==> src/rtl/lamp_shift_driver.sv <==
// Serial output stage for the lamp sequencer: shifts a WIDTH-bit lamp vector MSB-first
// into a 74HC595-style chain and pulses the storage latch whenever the vector changes.
module lamp_shift_driver #(
  parameter int WIDTH = 16,
  parameter int DIV   = 2
) (
  input  logic             clk,
  input  logic             rst,
  input  logic [WIDTH-1:0] lamp,
  output logic             sclk,
  output logic             sdo,
  output logic             rclk,
  output logic             busy,
  output logic             done
);

  localparam int BW = (WIDTH > 1) ? $clog2(WIDTH) : 1;
  localparam int DW = (DIV > 1) ? $clog2(DIV) : 1;
  localparam logic [BW-1:0] BIT_LAST = BW'(WIDTH - 1);
  localparam logic [DW-1:0] DIV_LAST = DW'(DIV - 1);

  typedef enum logic [1:0] {IDLE, SH_LO, SH_HI, LATCH} state_t;

  state_t           state;
  logic [WIDTH-1:0] shreg;
  logic [WIDTH-1:0] sent;
  logic [WIDTH-1:0] shreg_rot;
  logic             force_pend;
  logic [BW-1:0]    bitcnt;
  logic [DW-1:0]    divcnt;

  // Rotating instead of shifting returns shreg to the original frame after WIDTH
  // steps, so the latched value can be recorded into sent without a second copy.
  always_comb begin
    shreg_rot = (shreg << 1) | (shreg >> (WIDTH - 1));
  end

  always_ff @(posedge clk) begin
    if (rst) begin
      state      <= IDLE;
      shreg      <= '0;
      sent       <= '0;
      force_pend <= 1'b1;
      bitcnt     <= '0;
      divcnt     <= '0;
      sclk       <= 1'b0;
      sdo        <= 1'b0;
      rclk       <= 1'b0;
      busy       <= 1'b0;
      done       <= 1'b0;
    end else begin
      done <= 1'b0;
      case (state)
        IDLE: begin
          if (force_pend || (lamp != sent)) begin
            shreg      <= lamp;
            sdo        <= lamp[WIDTH-1];
            force_pend <= 1'b0;
            bitcnt     <= '0;
            divcnt     <= '0;
            busy       <= 1'b1;
            state      <= SH_LO;
          end
        end
        SH_LO: begin
          if (divcnt == DIV_LAST) begin
            divcnt <= '0;
            sclk   <= 1'b1;
            state  <= SH_HI;
          end else begin
            divcnt <= divcnt + 1'b1;
          end
        end
        SH_HI: begin
          if (divcnt == DIV_LAST) begin
            divcnt <= '0;
            sclk   <= 1'b0;
            shreg  <= shreg_rot;
            if (bitcnt == BIT_LAST) begin
              rclk  <= 1'b1;
              state <= LATCH;
            end else begin
              bitcnt <= bitcnt + 1'b1;
              sdo    <= shreg_rot[WIDTH-1];
              state  <= SH_LO;
            end
          end else begin
            divcnt <= divcnt + 1'b1;
          end
        end
        LATCH: begin
          if (divcnt == DIV_LAST) begin
            divcnt <= '0;
            rclk   <= 1'b0;
            busy   <= 1'b0;
            sdo    <= 1'b0;
            sent   <= shreg;
            done   <= 1'b1;
            state  <= IDLE;
          end else begin
            divcnt <= divcnt + 1'b1;
          end
        end
        default: state <= IDLE;
      endcase
    end
  end

endmodule
==> config.mk <==
export PLATFORM = ihp-sg13g2
export DESIGN_NAME = lamp_shift_driver
export DESIGN_NICKNAME = d
export VERILOG_FILES = /design/src/rtl/lamp_shift_driver.sv
export SDC_FILE = /design/constraint.sdc
export NUM_CORES = 1
export LEC_CHECK = 0
export BUFFER_PORTS_ARGS = -buffer_cell sg13g2_buf_2
export CORE_ASPECT_RATIO = 0.5
export CORE_MARGIN = 18
export CORE_UTILIZATION = 45
export CTS_BUF_LIST = sg13g2_buf_4 sg13g2_buf_8
export CTS_CLUSTER_DIAMETER = 100
export DETAILED_ROUTE_END_ITERATION = 16
export GPL_TIMING_DRIVEN = 0
export RECOVER_POWER = 25
export SYNTH_ARGS = -nofsm -noshare
export SYNTH_HDL_FRONTEND = slang
export SYNTH_SLANG_ARGS = --single-unit
==> constraint.sdc <==
create_clock -name clk -period 1.25 [get_ports clk]
set_input_delay 0.0625 -clock clk [delete_from_list [all_inputs] [get_ports clk]]
set_output_delay 0.0625 -clock clk [all_outputs]
set_load 0.005 [all_outputs]
Yosys cells after proc, flatten, opt, wreduce, memory -nomap -nowiden
Cells that the tools add are included.
Word-level totals
  register bits after elaboration: 45
  latch bits: 0
  bits in writable memories: 0
  bits in read-only memories: 0
  input bits: 18
  output and inout port bits: 5
  memories kept: 0
Operators by class
  add/subtract/negate cells: 2
  $mul: 0
  divide/modulo/power cells: 0
  order comparisons: 0
  equal/unequal tests: 11
  shifts and indexed selects: 0
  muxes and demuxes: 29
  bitwise operators: 2
  reductions and logical operators: 18
Operator list (count)
  16-bit two-way mux: 2
  16-bit one-hot mux with 2 select lines: 1
  16-bit != test: 1
  16-bit by 1-bit OR with 16-bit output: 1
  4-bit two-way mux: 3
  2-bit != test, second input constant: 6
  4-bit AND reduction: 3
  1-bit two-way mux: 11
  2-bit two-way mux: 5
  3-bit AND reduction: 3
  1-bit one-hot mux with 2 select lines: 4
  2-bit one-hot mux with 4 select lines: 1
  4-bit one-hot mux with 2 select lines: 1
  2-bit nonzero test: 4
  5-bit AND reduction: 1
  4-bit by 1-bit adder with 4-bit output, second input constant: 1
  2-bit equality test, second input constant: 2
  4-bit equality test, second input constant: 1
  2-bit AND reduction: 2
  1-bit one-hot mux with 3 select lines: 1
  3-bit nonzero test: 1
  3-bit OR reduction: 1
  2-bit by 1-bit equality test with 1-bit output, second input constant: 1
  2-bit zero test: 1
  4 further kinds: 4

Depth between registers and ports, before layout
Gate-level depths: netlist of the first run.
  depth after elaboration: 4
  mapped depth: 7
  depth with buffers taken out: 5

Worst setup path before layout of the first run
Ideal clock, no wire load.
  kind: reg-to-reg
  start point: register sent[2]
  end point: register shreg[10]
  arrival: 1.036 ns
  path slack: 0.093 ns
  stages on the path, launching flop included: 8
  buffers on the path: 2
  period minus slack after synthesis: 1.157 ns
  cell sequence: dfrbpq_1 -> xnor2_1 -> nand4_1 -> nor4_2 -> a21o_2 -> buf_8 -> buf_16 -> mux2_1
On the way
  longest elaborated chain between the ends: 4
Ends and longest elaborated chain
  start: declaration: line 26  | logic [WIDTH-1:0] sent;
  start signal: assignment: line 97  | sent <= shreg;
  16-bit != test: line 55  | if (force_pend || (lamp != sent)) begin
  1-bit logical OR: line 55
  2-bit != test (no line)
  3-bit AND reduction (no line)
  end signal: assignment: line 56  | shreg <= lamp;
  end signal: assignment: line 78  | shreg <= shreg_rot;
  end: declaration: line 25  | logic [WIDTH-1:0] shreg;
Every way passes these cells.
A chain may end at the register's enable or synchronous reset.

Final worst setup path of the first run
  start point: register sent[7]
  end point: register shreg[6]
The elaborated chain is that of the path after synthesis.

==> metrics.yaml, run 1 <==
status: "finished with violations"
failed_checks: "setup timing"
cts-buffers-inserted: 9
final_layout_size_suffix_gt1_frac: 0.1684
max_clock_freq_ghz: 0.7894
regArea_sq_um: 2212
pwr-share-clk: 0.273
total_switching_power_mw: 0.5662
drt_first_pass_iters: 4
num_rows: 18
area_occupied_by_multi_input_gates_sq_um: 2097
critPathRequiredTime_ns: 1.30
hold_path_class: "in -> reg"
p_leak_nw: 269.4
synth_comb_area_leader: "simple AND/OR/NAND/NOR gates"
numClockSinks: 45
cts_buffer_depth: 2
fanout_violations: 0
finalCritPeriodShare: 1.013
crit_path_slowest_cell: "sg13g2_dfrbpq_2"
yosys_most_used_dff: "sg13g2_dfrbpq_1"
drt-vias-per-instance: 5.426
report.final.setup_viol: 5
grt_pass1_wl_um: 13930
grt_use_total: 0.06666
synth.mux.area_fraction: 0.07068
synth.top_cell.area_share: 0.4880
drc: 0
synth-compound-area-share: 0.1157
design.portCount: 23
fin_worst_skew_ns: 0.003354
placement.io_buffers: 21
clock-root-buffer: "sg13g2_buf_8"
first_global_vias: 2140
cell_internal_pwr_mw: 2.767
power_per_cell_area_nw_per_um2: 587.3
cts_tree: "built"
hold_worst_slack_ns: 0.1806
cpLargestDelayFamily: "buffers and inverters"
combinational_cell_fraction_of_total_power: 0.108
share_of_synthesized_cell_area_in_and_or_nand_and_nor_gates: 0.2390
final_replace_weighted_congestion: 0.4662
clkTransAtPathRegs_ns: 0.03
drt.antenna.violating_nets: 0
synth_common_cells: "sg13g2_nand2_1 (71), sg13g2_dfrbpq_1 (45), sg13g2_a21oi_1 (39)"
ys_types: 29
timing.max_slew.rel_slack: 0.8620
die_area_sq_um: 18990
fp.dieH_um: 106.9
die_width_um: 177.7
drv_cap: 0
crit_chain: "xnor2_1, nand4_1, buf_2, nor4_2, a21o_2, buf_16, buf_16, mux2_1"
detailedRoute.firstIterationViolations: 110
critPathMaxFanout: 8
grt_setup_unrepaired: "yes"
synth_area_leader: "sg13g2_dfrbpq_1"
critPathArrivalTime_ns: 1.32
timing.final.hold_violations: 0
most_frequent_cell_after_synthesis: "sg13g2_nand2_1"
critPathMaxStageDelay_ns: 0.19
synthesis.instances: 284
taps: 0
nets: 409
layout.filler_cells: 545
post-dp-hpwl_um: 6756
critical_path_capture_point_type: "register"
sw_frac_of_total: 0.1699
finalMaxSlewViolations: 0
globalRoute.totalOverflow: 0
routed_wire_length_per_instance_um: 22.51
synth_area_leaders: "sg13g2_dfrbpq_1 (49%), sg13g2_nand2_1 (11%), sg13g2_a21oi_1 (7.8%)"
critPathLaunchType: "register"
grt_start_max_net_pins: 9
synthesized_area_per_cell_sq_um: 15.91
core_area_sq_um: 9602
most_common_cell_type_on_the_critical_path: "sg13g2_buf_16"
number_of_antenna_violations_at_the_first_check_in_global_routing: 0
finished_core_util: 0.5911
worst_skew_late_latency_ns: 0.17
syn_area_sq_um: 4518
post-route-min-period_ns: 1.267
synth-seq-cells: 45
area_growth_syn_to_layout_pct: 25.62
critical_path.n_buffers_inverters: 3
timing.setup.critical_path_class: "reg -> reg"
ir_worst_vdd_v: 0.007601
antenna-diode-count: 0
initial_utilization: 0.4705
yosys_warnings: 1
worstMarginPinSlew_ns: 0.3460
ctsHtreeMaxLevel: 3
routed-via-count: 2127
synth.yosys.seq_area_share: 0.4880
synth_xor_xnor_area_share: 0.02892
finalWirelength_um: 8824
share_seq_of_total_power: 0.619
final_critical_path_setup_slack_ns: -0.01683
[worst paths after layout]
check | slack (ns) | start | depth (start not counted) | to
min | 0.18 | lamp[15] | 3 | sdo$_SDFFE_PP0P_
max | -0.02 | sent[7]$_SDFFE_PP0P_ | 8 | shreg[6]$_SDFFE_PP0P_
max reg2reg | -0.02 | sent[7]$_SDFFE_PP0P_ | 8 | shreg[6]$_SDFFE_PP0P_
min reg2reg | 0.29 | busy$_SDFFE_PP0P_ | 2 | busy$_SDFFE_PP0P_
[metrics by stage]
step	area, sq um	setup slack [ns]	power, mW	instances	TNS (ns)
3_5_place_dp	5144	-0.4036	2.401	365	-6.215
3_3_place_gp	5028	-0.09260	2.383	349	-1.188
4_1_cts	5528	-0.04492	3.341	387	-0.5013
6_report	5675	-0.01683	3.333	392	-0.02709
2_1_floorplan	4837	0.09265	2.302	328	0
5_1_grt	5675	-0.1098	3.445	392	-1.304
[worst register-to-register path, stage by stage (launching register included)]
cell,delay (ns)
sg13g2_dfrbpq_2,0.19
sg13g2_xnor2_1,0.12
sg13g2_nand4_1,0.11
sg13g2_buf_2,0.12
sg13g2_nor4_2,0.11
sg13g2_a21o_2,0.19
sg13g2_buf_16,0.09
sg13g2_buf_16,0.07
sg13g2_mux2_1,0.16
[flip-flops by register name, indices dropped and copies added, names as in the netlist]
| name | cells |
|---|---|
| bitcnt | 4 |
| busy | 1 |
| divcnt | 1 |
| done | 1 |
| force_pend | 1 |
| rclk | 1 |
| sclk | 1 |
| sdo | 1 |
| sent | 16 |
| shreg | 16 |
| state | 2 |
[layout make-up]
cell class              instances  share of cell area
multi-input cells             209              0.3696
clock buffers                   9             0.03740
plain buffers                  16             0.03165
repair buffers                 54              0.1007
inverters                      11             0.01055
clock inverters                 3            0.002877
tie cells                      45             0.05754
flip-flops and latches         45              0.3897
[layout by cell type (no fill, tap or decap), drive strengths merged]
| master | count |
|---|---|
| a21o | 5 |
| a21oi | 39 |
| a221oi | 4 |
| and2 | 3 |
| and3 | 1 |
| and4 | 1 |
| buf | 79 |
| dfrbpq | 45 |
| inv | 14 |
| mux2 | 17 |
| nand2 | 71 |
| nand2b | 4 |
| nand3 | 3 |
| nand4 | 6 |
| nor2 | 7 |
| nor2b | 25 |
| nor3 | 5 |
| nor4 | 3 |
| o21ai | 5 |
| or4 | 1 |
| tiehi | 45 |
| xnor2 | 7 |
| xor2 | 2 |
[logic make-up after synthesis]
group / Yosys count
AOI/OAI and AO/OA: 53
xor gates and xnor gates: 9
buffers and inverters: 29
DFF: 45
muxes: 17
other: 1
and+or+nand+nor: 130
[power by group through the flow]
| stage | Clock, mW | Sequential, mW | Combinational, mW |
|---|---|---|---|
| 2_1_floorplan | 0 | 2.07 | 0.229 |
| 3_3_place_gp | 0 | 2.08 | 0.303 |
| 3_5_place_dp | 0 | 2.08 | 0.320 |
| 4_1_cts | 0.926 | 2.06 | 0.351 |
| 5_1_grt | 0.982 | 2.07 | 0.392 |
| 6_report | 0.910 | 2.06 | 0.359 |
[what timing repair did]
| item | in CTS | in global routing |
|---|---|---|
| setup endpoints to repair | 33 | 32 |
| setup buffers | 11 | 8 |
| pin swaps | 8 | 9 |
| hold buffers | 0 | 0 |
| resized for setup | 18 | 24 |
[routing by layer]
layer / wire length, um / global-route usage
Metal3: 4093 / 0.1138
Metal5: 25 / 0
Metal2: 4482 / 0.1586
Metal4: 222 / 0
No activity file was read; power rests on OpenSTA's default activity.
==> run 2: changes to the inputs <==
ABC_AREA = 1   (was default)
==> metrics.yaml, run 2 <==
critPathArrivalTime_ns: 1.51  # +0.19 ns
worst_reg2reg_endpoint: "shreg[13]$_SDFFE_PP0P_"
synthesis.instances: 291  # +2.5%
placement.io_buffers: 21  # unchanged
grt_start_max_net_pins: 9  # unchanged
crit_path_start: "sent[8]$_SDFFE_PP0P_"
detailedRoute.firstIterationViolations: 135  # +23%
setup_tns_ns: -1.888  # -1.860 ns
nets: 412  # +0.73%
preCtsSetupSlack_ns: -0.3143  # +0.08927 ns
finalMaxSlewViolations: 0  # unchanged
synth.top_cell.area_share: 0.5201  # +0.03218
drc: 0  # unchanged
fin_worst_skew_ns: 0.005268  # +0.001914 ns
drt.antenna.violating_nets: 0  # unchanged
top_signal_layer_used: "Metal4"
critical_path_capture_point_type: "register"
final_critical_path_setup_slack_ns: -0.1382  # -0.1214 ns
hold_path_class: "in -> reg"
finished_core_util: 0.6021  # +0.01098
ys_types: 21  # -28%
layout.cells.most_common: "sg13g2_a21oi_1"
metal4WireLength_um: 261  # +18%
numClockSinks: 45  # unchanged
grt_use_total: 0.06795  # +0.001290
timing.final.hold_violations: 0  # unchanged
antenna-diode-count: 0  # unchanged
worst_skew_late_latency_ns: 0.24  # +0.07 ns
synth_common_cells: "sg13g2_a21oi_1 (57), sg13g2_dfrbpq_1 (45), sg13g2_o21ai_1 (36)"
globalRoute.totalOverflow: 0  # unchanged
finalWirelength_um: 8828  # about the same
post-route-min-period_ns: 1.388  # +0.1214 ns
synth_area_leaders: "sg13g2_dfrbpq_1 (52%), sg13g2_a21oi_1 (12%), sg13g2_o21ai_1 (7.7%)"
grt_setup_unrepaired: "yes"
power_per_cell_area_nw_per_um2: 706.5  # +20%
critPathMaxFanout: 8  # unchanged
crit_path_slowest_cell: "sg13g2_dfrbpq_2"
first_global_vias: 2230  # +4.2%
placedCellCount: 370  # +1.4%
die_width_um: 173.3  # -2.5%
rr_worst_depth: 13  # +5
critPathMaxStageDelay_ns: 0.19  # about the same
synth-seq-cells: 45  # unchanged
worstMarginPinSlew_ns: 0.2737  # -0.07237 ns
synthesized_area_per_cell_sq_um: 14.57  # -8.4%
hold_worst_slack_ns: 0.02572  # -0.1548 ns
initial_utilization: 0.4821  # +0.01162
die_area_sq_um: 18130  # -4.5%
fp.dieH_um: 104.6  # -2.1%
design.portCount: 23  # unchanged
routed_wire_length_per_instance_um: 22.35  # -0.71%
cts-buffers-inserted: 9  # unchanged
endpoint: "shreg[13]$_SDFFE_PP0P_"
core_area_sq_um: 8791  # -8.4%
routed-via-count: 2164  # +1.7%
critPathRequiredTime_ns: 1.37  # +0.07 ns
grt_pass1_wl_um: 13790  # -1.0%
stdcell_count: 395  # +0.77%
clock-root-buffer: "sg13g2_buf_4"
timing.max_slew.rel_slack: 0.8909  # +0.02886
yosys_warnings: 1  # unchanged
most-common-layout-cells: "sg13g2_a21oi_1 (56), sg13g2_tiehi (45), sg13g2_inv_1 (36), sg13g2_o21ai_1 (36), sg13g2_dfrbpq_1 (35)"
synth_area_leader: "sg13g2_dfrbpq_1"
status: "finished with violations"
num_rows: 17  # -1
synth.yosys.seq_area_share: 0.5201  # +0.03218
failed_checks: "setup timing"
clkTransAtPathRegs_ns: 0.04  # about the same
number_of_antenna_violations_at_the_first_check_in_global_routing: 0  # unchanged
taps: 0  # unchanged
p_leak_nw: 238.6  # -11%
area_growth_syn_to_layout_pct: 24.87
critPathLaunchType: "register"
worst_r2r_startpoint: "sent[8]$_SDFFE_PP0P_"
final_layout_size_suffix_gt1_frac: 0.1772  # +0.008848
wl_metal3_um: 4103  # +0.24%
fanout_violations: 0  # unchanged
ff2ff_setup_slack_ns: -0.14  # -0.12 ns
ctsHtreeMaxLevel: 3  # unchanged
crit_chain: "inv_1, nand2_2, nand2_2, nor2_2, nand2_2, nor2_2, nand3_1, nand2_2, nand2_2, buf_4, buf_4, o21ai_1, a21oi_1"
most_common_cell_type_on_the_critical_path: "sg13g2_nand2_2"
drv_cap: 0  # unchanged
cts_tree: "built"
timing.setup.critical_path_class: "reg -> reg"
drt-metal2-wl_um: 4463  # -0.42%
drt_first_pass_iters: 4  # unchanged
post-dp-hpwl_um: 6627  # -1.9%
ir_worst_vdd_v: 0.01186  # +56%
syn_area_sq_um: 4238  # -6.2%
final_replace_weighted_congestion: 0.4652  # -0.21%
drt-vias-per-instance: 5.478  # +0.97%
layout_top_registers: "sent (16), shreg (16), bitcnt (4)"
cts_buffer_depth: 2  # unchanged
finalCritPeriodShare: 1.111  # +0.09712
yosys_most_used_dff: "sg13g2_dfrbpq_1"
max_clock_freq_ghz: 0.7203  # -8.7%
most_frequent_cell_after_synthesis: "sg13g2_a21oi_1"
report.final.setup_viol: 20  # +15
## run 2: cell families after synthesis
logic type                share of synthesized area
other                                      0.001712
and+or+nand+nor                              0.1700
AOI/OAI and AO/OA                            0.2132
xor gates and xnor gates                    0.02397
buffers and inverters                       0.07106
DFF                                          0.5201
## run 2: worst min path at each step
| stage | startpoint | endpoint | slack (ns) | depth (start not counted) |
|---|---|---|---|---|
| after CTS | rst | force_pend$_SDFFE_PP1P_ | 0.01 | 2 |
| after floorplan | lamp[10] | shreg[10]$_SDFFE_PP0P_ | 0.20 | 2 |
| after global placement | sclk$_SDFFE_PP0P_ | sclk$_SDFFE_PP0P_ | 0.27 | 2 |
| final | rst | force_pend$_SDFFE_PP1P_ | 0.03 | 2 |
| after global routing | rst | force_pend$_SDFFE_PP1P_ | 0.005 | 2 |
| after detailed placement | rst | rclk$_SDFFE_PP0P_ | 0.23 | 2 |
## run 2: report_power, final
group / internal (mW) / switching [mW]
Clock: 0.272 / 0.328
Combinational: 0.343 / 0.466
Sequential: 2.23 / 0.0962
Total: 2.85 / 0.890
## run 2: repair_timing
action | 4_1_cts | 5_1_grt
hold buffers | 1 | 0
pin swaps | 7 | 11
endpoints found under the hold margin | 1 | 0
gates resized for setup | 22 | 27
setup buffers | 7 | 6
endpoints found under the setup margin | 30 | 31
## run 2: metrics by stage
stage / power, mW / area, sq um
after detailed placement: 2.988 / 4850
after global placement: 2.930 / 4748
after global routing: 3.910 / 5293
after floorplan: 2.746 / 4558
after CTS: 3.696 / 5164
final: 3.739 / 5293
## run 2: final cells by class
type / instances / area [sq um]
Clock buffer: 9 / 130.6
Multi-Input combinational cell: 197 / 1802
Sequential cell: 45 / 2223
Tie cell: 45 / 326.6
Fill cell: 503 / 3498
Buffer: 13 / 136.1
Timing Repair Buffer: 48 / 464.5
Clock inverter: 3 / 16.33
Inverter: 35 / 194.1
## run 2: per-layer routing
metal | global-route usage | vias to the layer above
Metal5 | 0 | -
Metal3 | 0.1120 | 45
Metal2 | 0.1676 | 967
Metal4 | 0 | 0
Metal1 | - | 1152
## run 2: critical path, delay by kind of cell, from the launching register on
family,cells,cell delay (ns)
buffers and inverters,3,0.28
AO/OA/AOI/OAI,2,0.13
flip-flops,1,0.19
AND/OR/NAND/NOR,8,0.66
==> run 3: changes to the inputs <==
CORE_UTILIZATION = 55   (was 45)
PLACE_DENSITY = 0.77   (was default)
==> metrics.yaml, run 3 (synthesis gave the netlist of run 2 again) <==
status: "finished with violations"
failed_checks: "setup timing"
critical_path_capture_point_type: "register"
final_layout_size_suffix_gt1_frac: 0.2166  # +0.03941
placement.io_buffers: 21  # unchanged
worstMarginPinSlew_ns: 0.2576  # -0.01606 ns
stdcell_count: 397  # +0.51%
die_area_sq_um: 15710  # -13%
drt.antenna.violating_nets: 0  # unchanged
layout_top_registers: "sent (16), shreg (16), bitcnt (4)"
final_critical_path_setup_slack_ns: -0.1138  # +0.02443 ns
report.final.setup_viol: 22  # +10%
grt_start_max_net_pins: 9  # unchanged
critPathLaunchType: "register"
grt_use_total: 0.07979  # +0.01185
globalRoute.totalOverflow: 0  # unchanged
timing.setup.critical_path_class: "reg -> reg"
ir_worst_vdd_v: 0.007831  # -34%
wl_metal3_um: 3707  # -9.7%
timing.max_slew.rel_slack: 0.8973  # +0.006406
initial_utilization: 0.5659  # +0.08374
timing.final.hold_violations: 0  # unchanged
drt-metal2-wl_um: 4637  # +3.9%
max_clock_freq_ghz: 0.7332  # +1.8%
finalWirelength_um: 9049  # +2.5%
setup_tns_ns: -1.298  # +0.5893 ns
drc: 0  # unchanged
post-route-min-period_ns: 1.364  # -0.02443 ns
finalMaxSlewViolations: 0  # unchanged
most-common-layout-cells: "sg13g2_a21oi_1 (51), sg13g2_tiehi (45), sg13g2_o21ai_1 (36)"
ctsHtreeMaxLevel: 3  # unchanged
numClockSinks: 45  # unchanged
die_width_um: 160.1  # -7.6%
number_of_antenna_violations_at_the_first_check_in_global_routing: 0  # unchanged
grt_pass1_wl_um: 13950  # +1.1%
placedCellCount: 370  # unchanged
p_total_mw: 3.832  # +2.5%
layout.cells.most_common: "sg13g2_a21oi_1"
hold_path_class: "in -> reg"
critPathMaxFanout: 6  # -2
cts_tree: "built"
clock-root-buffer: "sg13g2_buf_4"
num_rows: 16  # -1
top_signal_layer_used: "Metal5"
detailedRoute.firstIterationViolations: 259  # +92%
fanout_violations: 0  # unchanged
finalCritPeriodShare: 1.091  # -0.01954
worst_skew_late_latency_ns: 0.23  # about the same
nets: 414  # +0.49%
routed-via-count: 2246  # +3.8%
post-dp-hpwl_um: 6510  # -1.8%
cts-buffers-inserted: 9  # unchanged
area_growth_syn_to_layout_pct: 27.48
core_area_sq_um: 7490  # -15%
routed_wire_length_per_instance_um: 22.79  # +2.0%
hold_worst_slack_ns: 0.03775  # +0.01204 ns
finished_core_util: 0.7214  # +0.1194
clkTransAtPathRegs_ns: 0.04  # about the same
final_area_sq_um: 5403  # +2.1%
critPathRequiredTime_ns: 1.35  # -0.02 ns
design.portCount: 23  # unchanged
taps: 0  # unchanged
antenna-diode-count: 0  # unchanged
preCtsSetupSlack_ns: -0.2741  # +0.04027 ns
critPathArrivalTime_ns: 1.47  # -0.04 ns
first_global_vias: 2178  # -2.3%
p_leak_nw: 157.2  # -34%
fin_worst_skew_ns: 0.006672  # +0.001404 ns
final_replace_weighted_congestion: 0.4551  # -2.2%
drt-vias-per-instance: 5.657  # +3.3%
drv_cap: 0  # unchanged
cts_buffer_depth: 2  # unchanged
grt_setup_unrepaired: "yes"
power_per_cell_area_nw_per_um2: 709.3  # +0.39%
metal4WireLength_um: 590  # +130%
detailed_place.area_sq_um: 4850  # unchanged
drt_first_pass_iters: 4  # unchanged
fp.dieH_um: 98.08  # -6.3%
-- run 3: cell count changes in the layout (fill, tap and decap cells not counted), sizes merged --
cell  delta
buf      +2
-- run 3: report_power, final --
group,total (mW),switching [mW],internal (mW)
clock,0.592,0.320,0.272
sequential,2.34,0.0987,2.24
combinational,0.905,0.498,0.407
total,3.83,0.917,2.92
-- run 3: metal layers --
layer,global-route usage,up-vias
Metal5,0,-
Metal4,0.005199,7
Metal1,-,1153
Metal3,0.1185,105
Metal2,0.2101,981
-- run 3: what timing repair did --
| action | CTS | global route |
|---|---|---|
| resized for setup | 19 | 49 |
| hold buffers | 1 | 0 |
| pin swaps | 6 | 15 |
| setup buffers | 9 | 9 |
| endpoints found under the setup margin | 30 | 33 |
| endpoints found under the hold margin | 1 | 0 |
-- run 3: worst max-delay path: stages (launching register included) --
cell and delay [ns]:
sg13g2_dfrbpq_1 0.21, sg13g2_xnor2_1 0.10, sg13g2_nand3_1 0.14, sg13g2_nor2_2 0.09, sg13g2_nand3_1 0.14, sg13g2_nand2_2 0.07, sg13g2_nand2_2 0.13, sg13g2_buf_8 0.12
sg13g2_buf_16 0.07, sg13g2_o21ai_1 0.11, sg13g2_a21oi_1 0.07
-- run 3: final cells by class --
class	instances	area (sq um)
fillers	358	2087
inverters	35	196.0
plain buffers	13	130.6
tie cells	45	326.6
repair buffers	50	531.6
clock buffers	9	130.6
clock inverters	3	16.33
multi-input cells	197	1843
flip-flops and latches	45	2228
-- run 3: path summary, 6_finish.rpt --
| check | slack [ns] | to | start | cells after the start |
|---|---|---|---|---|
| setup / recovery | -0.11 | shreg[13]$_SDFFE_PP0P_ | sent[10]$_SDFFE_PP0P_ | 10 |
| hold / removal | 0.04 | force_pend$_SDFFE_PP1P_ | rst | 2 |
| setup reg to reg | -0.11 | shreg[13]$_SDFFE_PP0P_ | sent[10]$_SDFFE_PP0P_ | 10 |
| hold reg to reg | 0.29 | sclk$_SDFFE_PP0P_ | sclk$_SDFFE_PP0P_ | 2 |
